**config.mk**
```make
export PLATFORM = ihp-sg13g2
export DESIGN_NAME = te_state_transfer
export DESIGN_NICKNAME = d
export VERILOG_FILES = /design/src/rtl/te_state_transfer.sv
export SDC_FILE = /design/constraint.sdc
export NUM_CORES = 1
export LEC_CHECK = 0
export CAP_MARGIN = 0
export CORE_AREA = 35 35 177 180
export DETAILED_ROUTE_END_ITERATION = 12
export DIE_AREA = 0 0 212 215
export DONT_BUFFER_PORTS = 1
export PLACE_DENSITY = 0.65
export SLEW_MARGIN = 20
export SYNTH_ARGS = -nofsm -noshare
export SYNTH_HDL_FRONTEND = slang
export SYNTH_SLANG_ARGS = --single-unit
```
**constraint.sdc**
```tcl
create_clock -name clk -period 2.74 [get_ports clk]
set_input_delay 0.548 -clock clk [delete_from_list [all_inputs] [get_ports clk]]
set_output_delay 0.548 -clock clk [all_outputs]
set_load 0.02 [all_outputs]
```
**src/rtl/te_state_transfer.sv**
```systemverilog
// Copies per-channel state blocks between the 32-entry channel state memory and the four
// physical correlator buffers, one word per cycle. Define TE_PARTIAL_SAVE_EN to write back only SAVE_WORDS words per slot.
module te_state_transfer #(
    parameter int STATE_WORDS = 8,
    parameter int WORD_AW     = 3,
    parameter int DATA_W      = 32,
    parameter int SAVE_WORDS  = 4
) (
    input  logic                 clk,
    input  logic                 rst_b,
    input  logic                 start_load,
    input  logic                 start_save,
    input  logic [3:0]           physical_channel_en,
    input  logic [4:0]           logic_channel_index0,
    input  logic [4:0]           logic_channel_index1,
    input  logic [4:0]           logic_channel_index2,
    input  logic [4:0]           logic_channel_index3,
    output logic                 busy,
    output logic                 load_done,
    output logic                 save_done,
    output logic [5+WORD_AW-1:0] state_mem_addr,
    output logic                 state_mem_rd,
    output logic                 state_mem_wr,
    output logic [DATA_W-1:0]    state_mem_wdata,
    input  logic [DATA_W-1:0]    state_mem_rdata,
    output logic [WORD_AW-1:0]   phy_state_addr,
    output logic [3:0]           phy_state_we,
    output logic [3:0]           phy_state_rd,
    output logic [DATA_W-1:0]    phy_state_wdata,
    input  logic [DATA_W-1:0]    phy_state_rdata0,
    input  logic [DATA_W-1:0]    phy_state_rdata1,
    input  logic [DATA_W-1:0]    phy_state_rdata2,
    input  logic [DATA_W-1:0]    phy_state_rdata3
);
    typedef enum logic [2:0] {S_IDLE, S_LOAD, S_SAVE, S_FLUSH, S_DONE} state_t;

    localparam logic [WORD_AW-1:0] LOAD_LAST = WORD_AW'(STATE_WORDS - 1);
`ifdef TE_PARTIAL_SAVE_EN
    localparam logic [WORD_AW-1:0] SAVE_LAST = WORD_AW'(SAVE_WORDS - 1);
`else
    localparam logic [WORD_AW-1:0] SAVE_LAST = LOAD_LAST;
`endif

    if ((1 << WORD_AW) != STATE_WORDS || STATE_WORDS < 2 || STATE_WORDS > 16) begin : g_bad_words
        $error("STATE_WORDS must be a power of two in 2..16 and equal 2**WORD_AW");
    end
    if (SAVE_WORDS < 1 || SAVE_WORDS > STATE_WORDS) begin : g_bad_save_words
        $error("SAVE_WORDS must lie in 1..STATE_WORDS");
    end

    state_t               state_q;
    logic                 save_q;
    logic [3:0]           pend_q;
    logic [3:0][4:0]      idx_q;
    logic [1:0]           slot_q;
    logic [1:0]           wr_slot_q;
    logic [WORD_AW-1:0]   word_q;
    logic                 busy_q, load_done_q, save_done_q;
    logic [5+WORD_AW-1:0] mem_addr_q;
    logic                 mem_rd_q, mem_wr_q;
    logic [WORD_AW-1:0]   phy_addr_q;
    logic [3:0]           phy_we_q, phy_rd_q;

    logic [3:0][4:0]        idx_in;
    logic [3:0][DATA_W-1:0] phy_rdata;
    logic                   start;

    assign idx_in    = {logic_channel_index3, logic_channel_index2, logic_channel_index1, logic_channel_index0};
    assign phy_rdata = {phy_state_rdata3, phy_state_rdata2, phy_state_rdata1, phy_state_rdata0};
    assign start     = start_load | start_save;

    function automatic logic [1:0] first_slot(input logic [3:0] m);
        logic [1:0] f;
        f = 2'd0;
        for (int i = 3; i >= 0; i--) begin
            if (m[i]) f = 2'(i);
        end
        return f;
    endfunction

    // Next read to issue: first word of the lowest pending slot, or the next word of the current one.
    logic               rd_go, rd_save;
    logic [1:0]         rd_slot;
    logic [WORD_AW-1:0] rd_word, last_word;
    logic [3:0]         pend_d;
    logic [4:0]         rd_idx;

    always_comb begin
        rd_go     = 1'b0;
        rd_save   = save_q;
        rd_slot   = slot_q;
        rd_word   = '0;
        pend_d    = pend_q;
        last_word = save_q ? SAVE_LAST : LOAD_LAST;
        case (state_q)
            S_IDLE: begin
                if (start && (|physical_channel_en)) begin
                    rd_go   = 1'b1;
                    rd_save = ~start_load;
                    rd_slot = first_slot(physical_channel_en);
                    pend_d  = physical_channel_en & ~(4'b0001 << rd_slot);
                end
            end
            S_LOAD, S_SAVE: begin
                if (word_q != last_word) begin
                    rd_go   = 1'b1;
                    rd_word = word_q + 1'b1;
                end else if (|pend_q) begin
                    rd_go   = 1'b1;
                    rd_slot = first_slot(pend_q);
                    pend_d  = pend_q & ~(4'b0001 << rd_slot);
                end
            end
            default: ;
        endcase
        rd_idx = (state_q == S_IDLE) ? idx_in[rd_slot] : idx_q[rd_slot];
    end

    always_ff @(posedge clk or negedge rst_b) begin
        if (!rst_b) begin
            state_q     <= S_IDLE;
            save_q      <= 1'b0;
            pend_q      <= '0;
            idx_q       <= '0;
            slot_q      <= '0;
            wr_slot_q   <= '0;
            word_q      <= '0;
            busy_q      <= 1'b0;
            load_done_q <= 1'b0;
            save_done_q <= 1'b0;
            mem_addr_q  <= '0;
            mem_rd_q    <= 1'b0;
            mem_wr_q    <= 1'b0;
            phy_addr_q  <= '0;
            phy_we_q    <= '0;
            phy_rd_q    <= '0;
        end else begin
            mem_rd_q    <= 1'b0;
            mem_wr_q    <= 1'b0;
            phy_we_q    <= '0;
            phy_rd_q    <= '0;
            load_done_q <= 1'b0;
            save_done_q <= 1'b0;

            // The read presented this cycle becomes next cycle's write on the other memory.
            if (state_q == S_LOAD || state_q == S_SAVE) begin
                wr_slot_q <= slot_q;
                if (save_q) begin
                    mem_wr_q   <= 1'b1;
                    mem_addr_q <= {idx_q[slot_q], word_q};
                end else begin
                    phy_we_q   <= 4'b0001 << slot_q;
                    phy_addr_q <= word_q;
                end
            end

            if (rd_go) begin
                slot_q <= rd_slot;
                word_q <= rd_word;
                pend_q <= pend_d;
                if (rd_save) begin
                    phy_rd_q   <= 4'b0001 << rd_slot;
                    phy_addr_q <= rd_word;
                end else begin
                    mem_rd_q   <= 1'b1;
                    mem_addr_q <= {rd_idx, rd_word};
                end
            end

            case (state_q)
                S_IDLE: begin
                    if (start) begin
                        save_q  <= ~start_load;
                        idx_q   <= idx_in;
                        busy_q  <= 1'b1;
                        if (|physical_channel_en) state_q <= start_load ? S_LOAD : S_SAVE;
                        else                      state_q <= S_FLUSH;
                    end
                end
                S_LOAD, S_SAVE: begin
                    if (!rd_go) state_q <= S_FLUSH;
                end
                S_FLUSH: begin
                    state_q     <= S_DONE;
                    load_done_q <= ~save_q;
                    save_done_q <= save_q;
                end
                S_DONE: begin
                    state_q <= S_IDLE;
                    busy_q  <= 1'b0;
                end
                default: state_q <= S_IDLE;
            endcase
        end
    end

    assign busy            = busy_q;
    assign load_done       = load_done_q;
    assign save_done       = save_done_q;
    assign state_mem_addr  = mem_addr_q;
    assign state_mem_rd    = mem_rd_q;
    assign state_mem_wr    = mem_wr_q;
    assign phy_state_addr  = phy_addr_q;
    assign phy_state_we    = phy_we_q;
    assign phy_state_rd    = phy_rd_q;
    assign state_mem_wdata = mem_wr_q ? phy_rdata[wr_slot_q] : '0;
    assign phy_state_wdata = (|phy_we_q) ? state_mem_rdata : '0;

endmodule

```
==> flow_summary.toml, run 1 <==
[pwr]
power.density_nw_per_um2 = 614
p_leak_nw = 743
vdd_ir_drop_max_mv = 5.59

[yosys]
synth_flop_cell = "dfrbpq_1"
yosysSeqAreaShare_pct = 36.1
yosysWarnings = 1
syn_inst = 490
synthDistinctLibCells = 33
ys_ff_latch = 58
synth_nets = 678
syn_area_per_cell_um2 = 16.1
syn-cell-area_um2 = 7870

[setup_path]
crit_fanout = 8
r2r_cells = 9
crit_end = "phy_state_wdata[2]"
arrival_ps = 1590
crit_path_top_delay_cell = "nor4_1"
r2r_slack_ps = 810
r2r-start = "state_q[2]$_DFFE_PN0P_"
path_buf_inv = 4
crit_top_cell = "buf_1"
critPathKind = "reg -> out"
worstSetupStartpointType = "flop"
cp_num_cells = 6
required_ps = 2190
cp-end-kind = "primary output"
cp-startpoint = "phy_state_we[3]$_DFF_PN0_"
worstPathCellList = "nor4_1 -> buf_1 -> buf_1 -> buf_1 -> nor2b_1 -> buf_1"
crit_family = "buffers and inverters"
max_stage_delay_ps = 290
r2r-end = "state_mem_addr[5]$_DFFE_PN0P_"

[clock_network]
clk_pin_slew_ps = 30
cts_tree = "done"
clkLatencyLatePin_ps = 290
htreeDepth = 4
cts-hold-fix-buffers = 0
cts_made_buffers = 17
cts_sinks = 58
cts_root_buf = "buf_8"
postCtsSetupRepairBufs = 0
clockBufferDepth = 2
postCtsResizedCells = 0

[detailed_routing]
vias_per_cell = 7.28
first_iter_violations = 282
first_pass_iters = 4
wl_mm = 28.9
wire_per_inst_um = 53.3
drc = 0
dr_total_vias = 3941
antenna_left = 0

[floorplan]
num_tap_cells = 0
die_area_um2 = 45600
top_level_ports = 276
rows = 37
start_util_pct = 39.7
die_h_um = 215
fp.dieW_um = 212
core_um2 = 19800

[global_routing]
grt_first_pass_wirelength_mm = 38.2
gr-total-overflow = 0
grt_pass1_vias = 3861
antenna_found_initial = 0
grt_usage_pct = 8.06
grt_max_degree = 59

[run]
maxCapViolations = 0

[outcome]
status = "finished, violations left"
violations = "max-fanout violations"

[timing]
tns_ps = 0
slew_viol_final = 0
drv_fanout = 1
finalClockSkew_ps = 6.22
setup_ws_ps = 603
finalHoldViolations = 0
worst_pin_slew_ps = 451
period_minus_slack_ps = 2140
setup_violations = 0
fmax_mhz = 468
fin_crit_sh_pct = 78.0
maxSlewHeadroom_pct = 82.0
rsz0062_at_grt = "false"

[cells_and_area]
syn_to_final_growth_pct = 11.8
nets = 725
drive_gt1_share_pct = 4.07
diodes = 0

[hold_path]
hp-class = "reg -> reg"

[placed_design]
dpl.hpwl_mm = 25.2
dp_slack_ps = 668
io_buffers = 0
place_congestion = 0.835
==> per-stage QoR <==
step | power (mW) | hold WS [ps] | instances | util (%) | cell area, µm²
after floorplan | 3.68 | 272 | 490 | - | 7870
after CTS | 5.41 | 304 | 541 | 44.4 | 8790
after global placement | 4.14 | 297 | 518 | 40.5 | 8010
after detailed placement | 4.19 | 295 | 518 | 40.5 | 8010
final | 5.40 | 309 | 541 | 44.4 | 8790
after global routing | 5.68 | 324 | 541 | 44.4 | 8790
==> cell usage in the layout, fill, tap and decap left out, types with 3 or more instances in the layout <==
master    count
a21o_1       13
a21oi_1      12
a221oi_1      9
a22oi_1      17
and2_1       35
and3_1        5
and4_1        8
buf_1        74
buf_16       16
dfrbpq_1     58
inv_1        42
mux2_1        3
mux4_1       37
nand2_1      42
nand2b_1      3
nand3_1      31
nor2_1       12
nor2b_1      38
nor3_1       13
nor4_1        7
o21ai_1      44
or2_1         7
==> power breakdown <==
group	internal (mW)	switching [mW]
clock	0.878	0.335
sequential	1.66	0.252
combinational	0.991	1.28
==> logic make-up after synthesis <==
group	share of synthesized area, %
muxes	18.6
xor gates and xnor gates	0.369
DFF	36.1
AOI/OAI and AO/OA	12.7
and+or+nand+nor	24.6
buffers and inverters	7.57
==> metal layers <==
layer	track usage (%)	wire length, µm	vias up
Metal1	-	-	1938
Metal2	16.7	12100	1897
Metal3	15.4	16000	106
Metal4	0.183	759	0
Metal5	0	0	-
==> Yosys cell counts (3+ instances only) <==
cell type  instances  area share (%)
o21ai_1           44             5.1
nor2b_1           38             4.4
buf_1             30             2.8
or2_1              7            0.81
and4_1             8             1.5
dfrbpq_1          58              36
inv_1             36             2.5
a21oi_1           12             1.4
nand3_1           31             3.6
and2_1            35             4.0
nor4_1             7            0.97
a21o_1            13             2.1
nand2b_1           3            0.35
and3_1             5            0.81
nor2_1            12             1.1
nor3_1            13             1.5
buf_2             14             1.6
mux2_1             3            0.69
mux4_1            37              18
nand2_1           42             3.9
a221oi_1           9             1.7
a22oi_1           17             2.3
==> worst min path at each step <==
stage / startpoint / slack (ps) / cells past startpoint / to
2_1_floorplan: idx_q[11]$_DFFE_PN0P_ / 270 / 2 / idx_q[11]$_DFFE_PN0P_
3_3_place_gp: idx_q[2]$_DFFE_PN0P_ / 300 / 2 / idx_q[2]$_DFFE_PN0P_
3_5_place_dp: idx_q[2]$_DFFE_PN0P_ / 300 / 2 / idx_q[2]$_DFFE_PN0P_
4_1_cts: idx_q[2]$_DFFE_PN0P_ / 300 / 2 / idx_q[2]$_DFFE_PN0P_
5_1_grt: start_load / 320 / 1 / save_q$_DFFE_PN0P_
6_report: idx_q[2]$_DFFE_PN0P_ / 310 / 2 / idx_q[2]$_DFFE_PN0P_
==> sequential cells by signal, indices dropped and copies added, names as in the netlist <==
signal,count
state_q,3
load_done,1
save_q,1
state_mem_wr,1
phy_state_rd,4
busy,1
word_q,3
idx_q,20
slot_q,2
phy_state_addr,3
save_done,1
state_mem_rd,1
state_mem_addr,8
phy_state_we,4
pend_q,3
wr_slot_q,2
==> final cells by class <==
cell class	count	area (µm²)
Timing Repair Buffer	74	537
Fill cell	1162	11000
Sequential cell	58	2840
Inverter	37	203
Clock inverter	6	32.7
Multi-Input combinational cell	349	4430
Clock buffer	17	749
==> worst register-to-register path: stages, from the launching register on <==
cell and delay, ps:
dfrbpq_1 230, buf_1 160, nor3_2 180, nand3_1 320, nand3_1 260, buf_1 200, buf_1 150, nand3_1 100
nand3_1 60, and4_1 150
Power figures use the tool's default switching activity.
==> run 2, diff against run 1 <==
--- a/config.mk
+++ b/config.mk
@@ -5,12 +5,13 @@
 export SDC_FILE = /design/constraint.sdc
 export NUM_CORES = 1
 export LEC_CHECK = 0
+export ABC_AREA = 1
 export CAP_MARGIN = 0
-export CORE_AREA = 35 35 177 180
+export CORE_AREA = 35 35 178 181
 export DETAILED_ROUTE_END_ITERATION = 12
-export DIE_AREA = 0 0 212 215
+export DIE_AREA = 0 0 213 216
 export DONT_BUFFER_PORTS = 1
-export PLACE_DENSITY = 0.65
+export PLACE_DENSITY = 0.66
 export SLEW_MARGIN = 20
 export SYNTH_ARGS = -nofsm -noshare
 export SYNTH_HDL_FRONTEND = slang
==> constraint.sdc (replaced) <==
create_clock -name clk -period 2.2 [get_ports clk]
set_input_delay 0.44 -clock clk [delete_from_list [all_inputs] [get_ports clk]]
set_output_delay 0.44 -clock clk [all_outputs]
set_load 0.02 [all_outputs]
==> flow_summary.toml, run 2 <==
[outcome]
status = "finished, violations left"
violations = "max-fanout violations"

[yosys]
yosysSeqAreaShare_pct = 35.3
synth_flop_cell = "dfrbpq_1"
syn-cell-area_um2 = 8060
yosysWarnings = 1
netlist.top_cell.by_area = "dfrbpq_1"
syn_inst = 669
syn_area_per_cell_um2 = 12.0
yosys.area.top_type_share_pct = 35.3
synthDistinctLibCells = 24
synthMuxAreaShare_pct = 2.25
yosysMostFrequentCell = "a21oi_1"
synth_comb_area_leader = "simple AND/OR/NAND/NOR gates"
synth-xor-area-share_pct = 0
synth_simple_gate_area_share_pct = 35.8
synth_compound_area_share_pct = 17.4
synth_nets = 857
ys_ff_latch = 58
ys_top_cells_by_area = "dfrbpq_1, a21oi_1, nand2b_1"
synth_common_cells = "a21oi_1, nand2_1, inv_1"

[clock_network]
clkLatencyLatePin_ps = 290
cts_root_buf = "buf_8"
postCtsResizedCells = 0
clockBufferDepth = 2
cts_tree = "done"
cts_made_buffers = 17
postCtsSetupRepairBufs = 0
cts-hold-fix-buffers = 0
htreeDepth = 4
cts_sinks = 58
clk_pin_slew_ps = 30

[hold_path]
hp-class = "in -> async"

[timing]
hold-worst-slack_ps = 250
fin_crit_sh_pct = 92.2
worst_pin_slew_ps = 376
finalClockSkew_ps = 6.74
setup_ws_ps = 173
finalHoldViolations = 0
fmax_mhz = 493
drv_fanout = 1
tns_ps = 0
rsz0062_at_grt = "false"
maxSlewHeadroom_pct = 85.0
slew_viol_final = 0
setup_violations = 0
period_minus_slack_ps = 2030

[detailed_routing]
wire_per_inst_um = 38.0
wl_mm = 28.3
dr_total_vias = 4813
drc = 0
vias_per_cell = 6.48
first_iter_violations = 419
antenna_left = 0
first_pass_iters = 4

[setup_path]
cp-end-kind = "primary output"
crit_fanout = 8
r2r_slack_ps = 460
r2r-end = "state_mem_addr[4]$_DFF_PN0_"
r2r-start = "state_q[0]$_DFFE_PN0P_"
r2r_cells = 14
worstSetupStartpointType = "flop"
arrival_ps = 1590
required_ps = 1760
cp-startpoint = "phy_state_we[3]$_DFF_PN0_"
critPathKind = "reg -> out"

[cells_and_area]
finalNonFillerCells = 743
regMostFlops = "idx_q"
nets = 927
drive_gt1_share_pct = 9.56
final_common_cell = "a21oi_1"
largest_register_ffs = 20
post-route-cell-area_um2 = 9240
diodes = 0
fin_util_pct = 46.4
mostFrequentLayoutCells = "a21oi_1, inv_1, nand2_1"
fillers = 1235
syn_to_final_growth_pct = 14.7

[floorplan]
die_area_um2 = 46000
top_level_ports = 276
start_util_pct = 40.4
fp.dieW_um = 213
core_um2 = 19900
rows = 37
num_tap_cells = 0
die_h_um = 216

[pwr]
p_leak_nw = 720
power.density_nw_per_um2 = 729
vdd_ir_drop_max_mv = 7.73
totalPowerFinal_mw = 6.74

[global_routing]
grt_usage_pct = 7.73
grt_first_pass_wirelength_mm = 38.6
antenna_found_initial = 0
grt_pass1_vias = 4578
grt_max_degree = 59
gr-total-overflow = 0

[run]
maxCapViolations = 0

[placed_design]
dp_slack_ps = 391
place_congestion = 0.666
place_area_um2 = 8460
post-place-cells = 720
io_buffers = 0
dpl.hpwl_mm = 24.4
[run 2: cell count changes after synthesis, moves of 10 or more]
cell / before / now
nand2b_1: 3 / 68
nand3_1: 31 / 62
a21o_1: 13 / 1
a21oi_1: 12 / 93
nor2b_1: 38 / 50
inv_1: 36 / 73
nand2_1: 42 / 75
nand2_2: 0 / 10
buf_2: 14 / 2
nor2_1: 12 / 50
and2_1: 35 / 0
mux4_1: 37 / 0
[run 2: worst max-delay path by stage]
stage	slack, ps	to
after floorplan	670	state_mem_addr[5]$_DFFE_PN0P_
final	170	phy_state_wdata[17]
after global placement	440	state_mem_addr[4]$_DFF_PN0_
after detailed placement	390	state_mem_addr[4]$_DFF_PN0_
after CTS	160	phy_state_wdata[18]
after global routing	40	phy_state_wdata[11]
[run 2: power breakdown]
part           switching (mW)  internal (mW)  total, mW
combinational            1.81          0.995       2.80
sequential              0.343           2.09       2.44
clock                   0.405           1.09       1.50
[run 2: kinds of logic (layout without fill, tap and decap cells)]
group	Yosys count	after routing
AO/OA/AOI/OAI	151	151
buffers and inverters	113	187
flip-flops	58	58
multiplexers	10	10
AND/OR/NAND/NOR	337	337
[run 2: layout make-up]
class                      count  area, µm²  share of cell area, %
multi-input combinational    498       4460                   48.3
sequential                    58       2840                   30.7
timing repair buffer          91        762                   8.24
clock buffer                  17        749                   8.11
inverter                      73        397                   4.30
clock inverter                 6       32.7                  0.353
[run 2: per-layer routing]
layer   GRT usage, %  vias to the layer above  part of all wire, %  wire (µm)
Metal2          18.7                     2253                   50      14200
Metal4         0.138                        6                  3.3        931
Metal5             0                        -                0.039         11
Metal1             -                     2361                    -          -
Metal3          12.7                      193                   46      13100
[run 2: worst max-delay path, stage by stage, from the launching register on]
cell and delay (ps):
dfrbpq_1 240, nor4_1 370, buf_8 180, buf_8 80, buf_2 110, buf_1 160, nor2b_1 160
==> run 3, diff against run 2 <==
--- a/config.mk
+++ b/config.mk
@@ -12,6 +12,7 @@
 export DIE_AREA = 0 0 213 216
 export DONT_BUFFER_PORTS = 1
 export PLACE_DENSITY = 0.66
+export REMOVE_ABC_BUFFERS = 1
 export SLEW_MARGIN = 20
 export SYNTH_ARGS = -nofsm -noshare
 export SYNTH_HDL_FRONTEND = slang
==> constraint.sdc (replaced) <==
create_clock -name clk -period 1.95 [get_ports clk]
set_input_delay 0.39 -clock clk [delete_from_list [all_inputs] [get_ports clk]]
set_output_delay 0.39 -clock clk [all_outputs]
set_load 0.02 [all_outputs]
==> flow_summary.toml, run 3 (synthesis gave the netlist of run 2 again) <==
[cells_and_area]
post-route-cell-area_um2 = 9530
regMostFlops = "idx_q"
fillers = 1232
diodes = 0
final_common_cell = "a21oi_1"
mostFrequentLayoutCells = "a21oi_1, inv_1, nand2_1"
drive_gt1_share_pct = 14.0
nets = 958
largest_register_ffs = 20
fin_util_pct = 47.8
syn_to_final_growth_pct = 18.3

[outcome]
violations = "max-fanout violations"
status = "finished, violations left"

[global_routing]
grt_pass1_vias = 4573
grt_usage_pct = 7.80
grt_use_metal2_pct = 18.1
use_metal4_pct = 0
grt_max_degree = 59
gr-usage-metal3_pct = 13.5
gr-total-overflow = 0
antenna_found_initial = 0
grt_first_pass_wirelength_mm = 39.0
busiest_layer = "Metal2"

[placed_design]
io_buffers = 0
place_congestion = 0.658
dpl.hpwl_mm = 24.9
place_area_um2 = 8750

[floorplan]
fp.dieW_um = 213
core_um2 = 19900
top_level_ports = 276
rows = 37
num_tap_cells = 0
die_h_um = 216
start_util_pct = 40.4
die_area_um2 = 46000

[detailed_routing]
wire_per_inst_um = 37.2
antenna_left = 0
vias_per_cell = 6.35
drc = 0
first_pass_iters = 4
wl_mm = 28.8
first_iter_violations = 468
dr_total_vias = 4917

[pwr]
p_int_mw = 4.80
swShare_pct = 38.0
vdd_ir_drop_max_mv = 15.8
p_clk_share_pct = 21.8
p_leak_nw = 702
p_switching_mw = 2.94
p_seq_share_pct = 35.8
p_comb_share_pct = 42.4
totalPowerFinal_mw = 7.74
power.density_nw_per_um2 = 812

[clock_network]
cts_root_buf = "buf_8"
cts_tree = "done"
htreeDepth = 4
clk_pin_slew_ps = 30
cts_sinks = 58
clkLatencyLatePin_ps = 290
postCtsSetupRepairBufs = 0
clockBufferDepth = 2
cts_made_buffers = 17

[timing]
period_minus_slack_ps = 1820
slew_viol_final = 0
drv_fanout = 1
maxSlewHeadroom_pct = 84.7
worst_pin_slew_ps = 384
finalHoldViolations = 0
setup_violations = 0
finalClockSkew_ps = 4.84
fmax_mhz = 549
hold-worst-slack_ps = 200
rsz0062_at_grt = "false"
fin_crit_sh_pct = 93.4

[run]
maxCapViolations = 0

[hold_path]
hp-class = "in -> async"

[setup_path]
required_ps = 1560
crit_fanout = 8
critPathKind = "reg -> out"
arrival_ps = 1430
cp-end-kind = "primary output"
worstSetupStartpointType = "flop"
run 3: path summary, 6_finish.rpt:
kind	start	end	slack, ps	cells after the start
min in group clk	logic_channel_index2[4]	idx_q[14]$_DFFE_PN0P_	200	2
min reg2reg	save_q$_DFFE_PN0P_	load_done$_DFF_PN0_	320	1
min	rst_b	idx_q[4]$_DFFE_PN0P_	200	0
max reg2reg	state_q[0]$_DFFE_PN0P_	state_mem_addr[3]$_DFFE_PN0P_	350	13
max	phy_state_we[2]$_DFF_PN0_	phy_state_wdata[17]	130	7
max in group asynchronous	rst_b	pend_q[3]$_DFFE_PN0P_	1700	0
run 3: what timing repair did:
item | 4_1_cts | 5_1_grt
hold endpoints to repair | 0 | 0
gates resized for setup | 1 | 3
hold buffers | 0 | 0
endpoints found under the setup margin | 8 | 9
run 3: cell type report:
type                       instances  area, µm²  share of cell area, %
timing repair buffer             122       1050                   11.0
multi-input combinational        498       4460                   46.8
sequential                        58       2840                   29.8
clock inverter                     6       32.7                  0.343
inverter                          73        399                   4.19
clock buffer                      17        749                   7.86
run 3: critical path: stages, from the launching register on:
cell and delay (ps):
dfrbpq_1 250, nor4_1 200, buf_2 160, buf_2 130, buf_2 130, buf_2 130
nor2b_1 50, buf_2 110
run 3: per-stage QoR:
stage | setup TNS (ps) | std cells | worst slack [ps]
after floorplan | -19630 | 629 | -330
after global placement | 0 | 751 | 361
after detailed placement | 0 | 751 | 287
after CTS | 0 | 774 | 15.0
after global routing | 0 | 774 | 27.4
final | 0 | 774 | 129
run 3: layer usage:
layer	vias up	routed length, µm
Metal2	2311	13800
Metal4	2	755
Metal5	-	2
Metal3	183	14300
Metal1	2421	-
run 3: power by group through the flow:
stage               clock [mW]  sequential [mW]  combinational (mW)
floorplan                    0             2.65                2.15
global placement             0             2.79                3.13
global route              1.76             2.82                3.60
finish                    1.69             2.77                3.28
CTS                       1.71             2.78                3.24
detailed placement           0             2.79                3.22
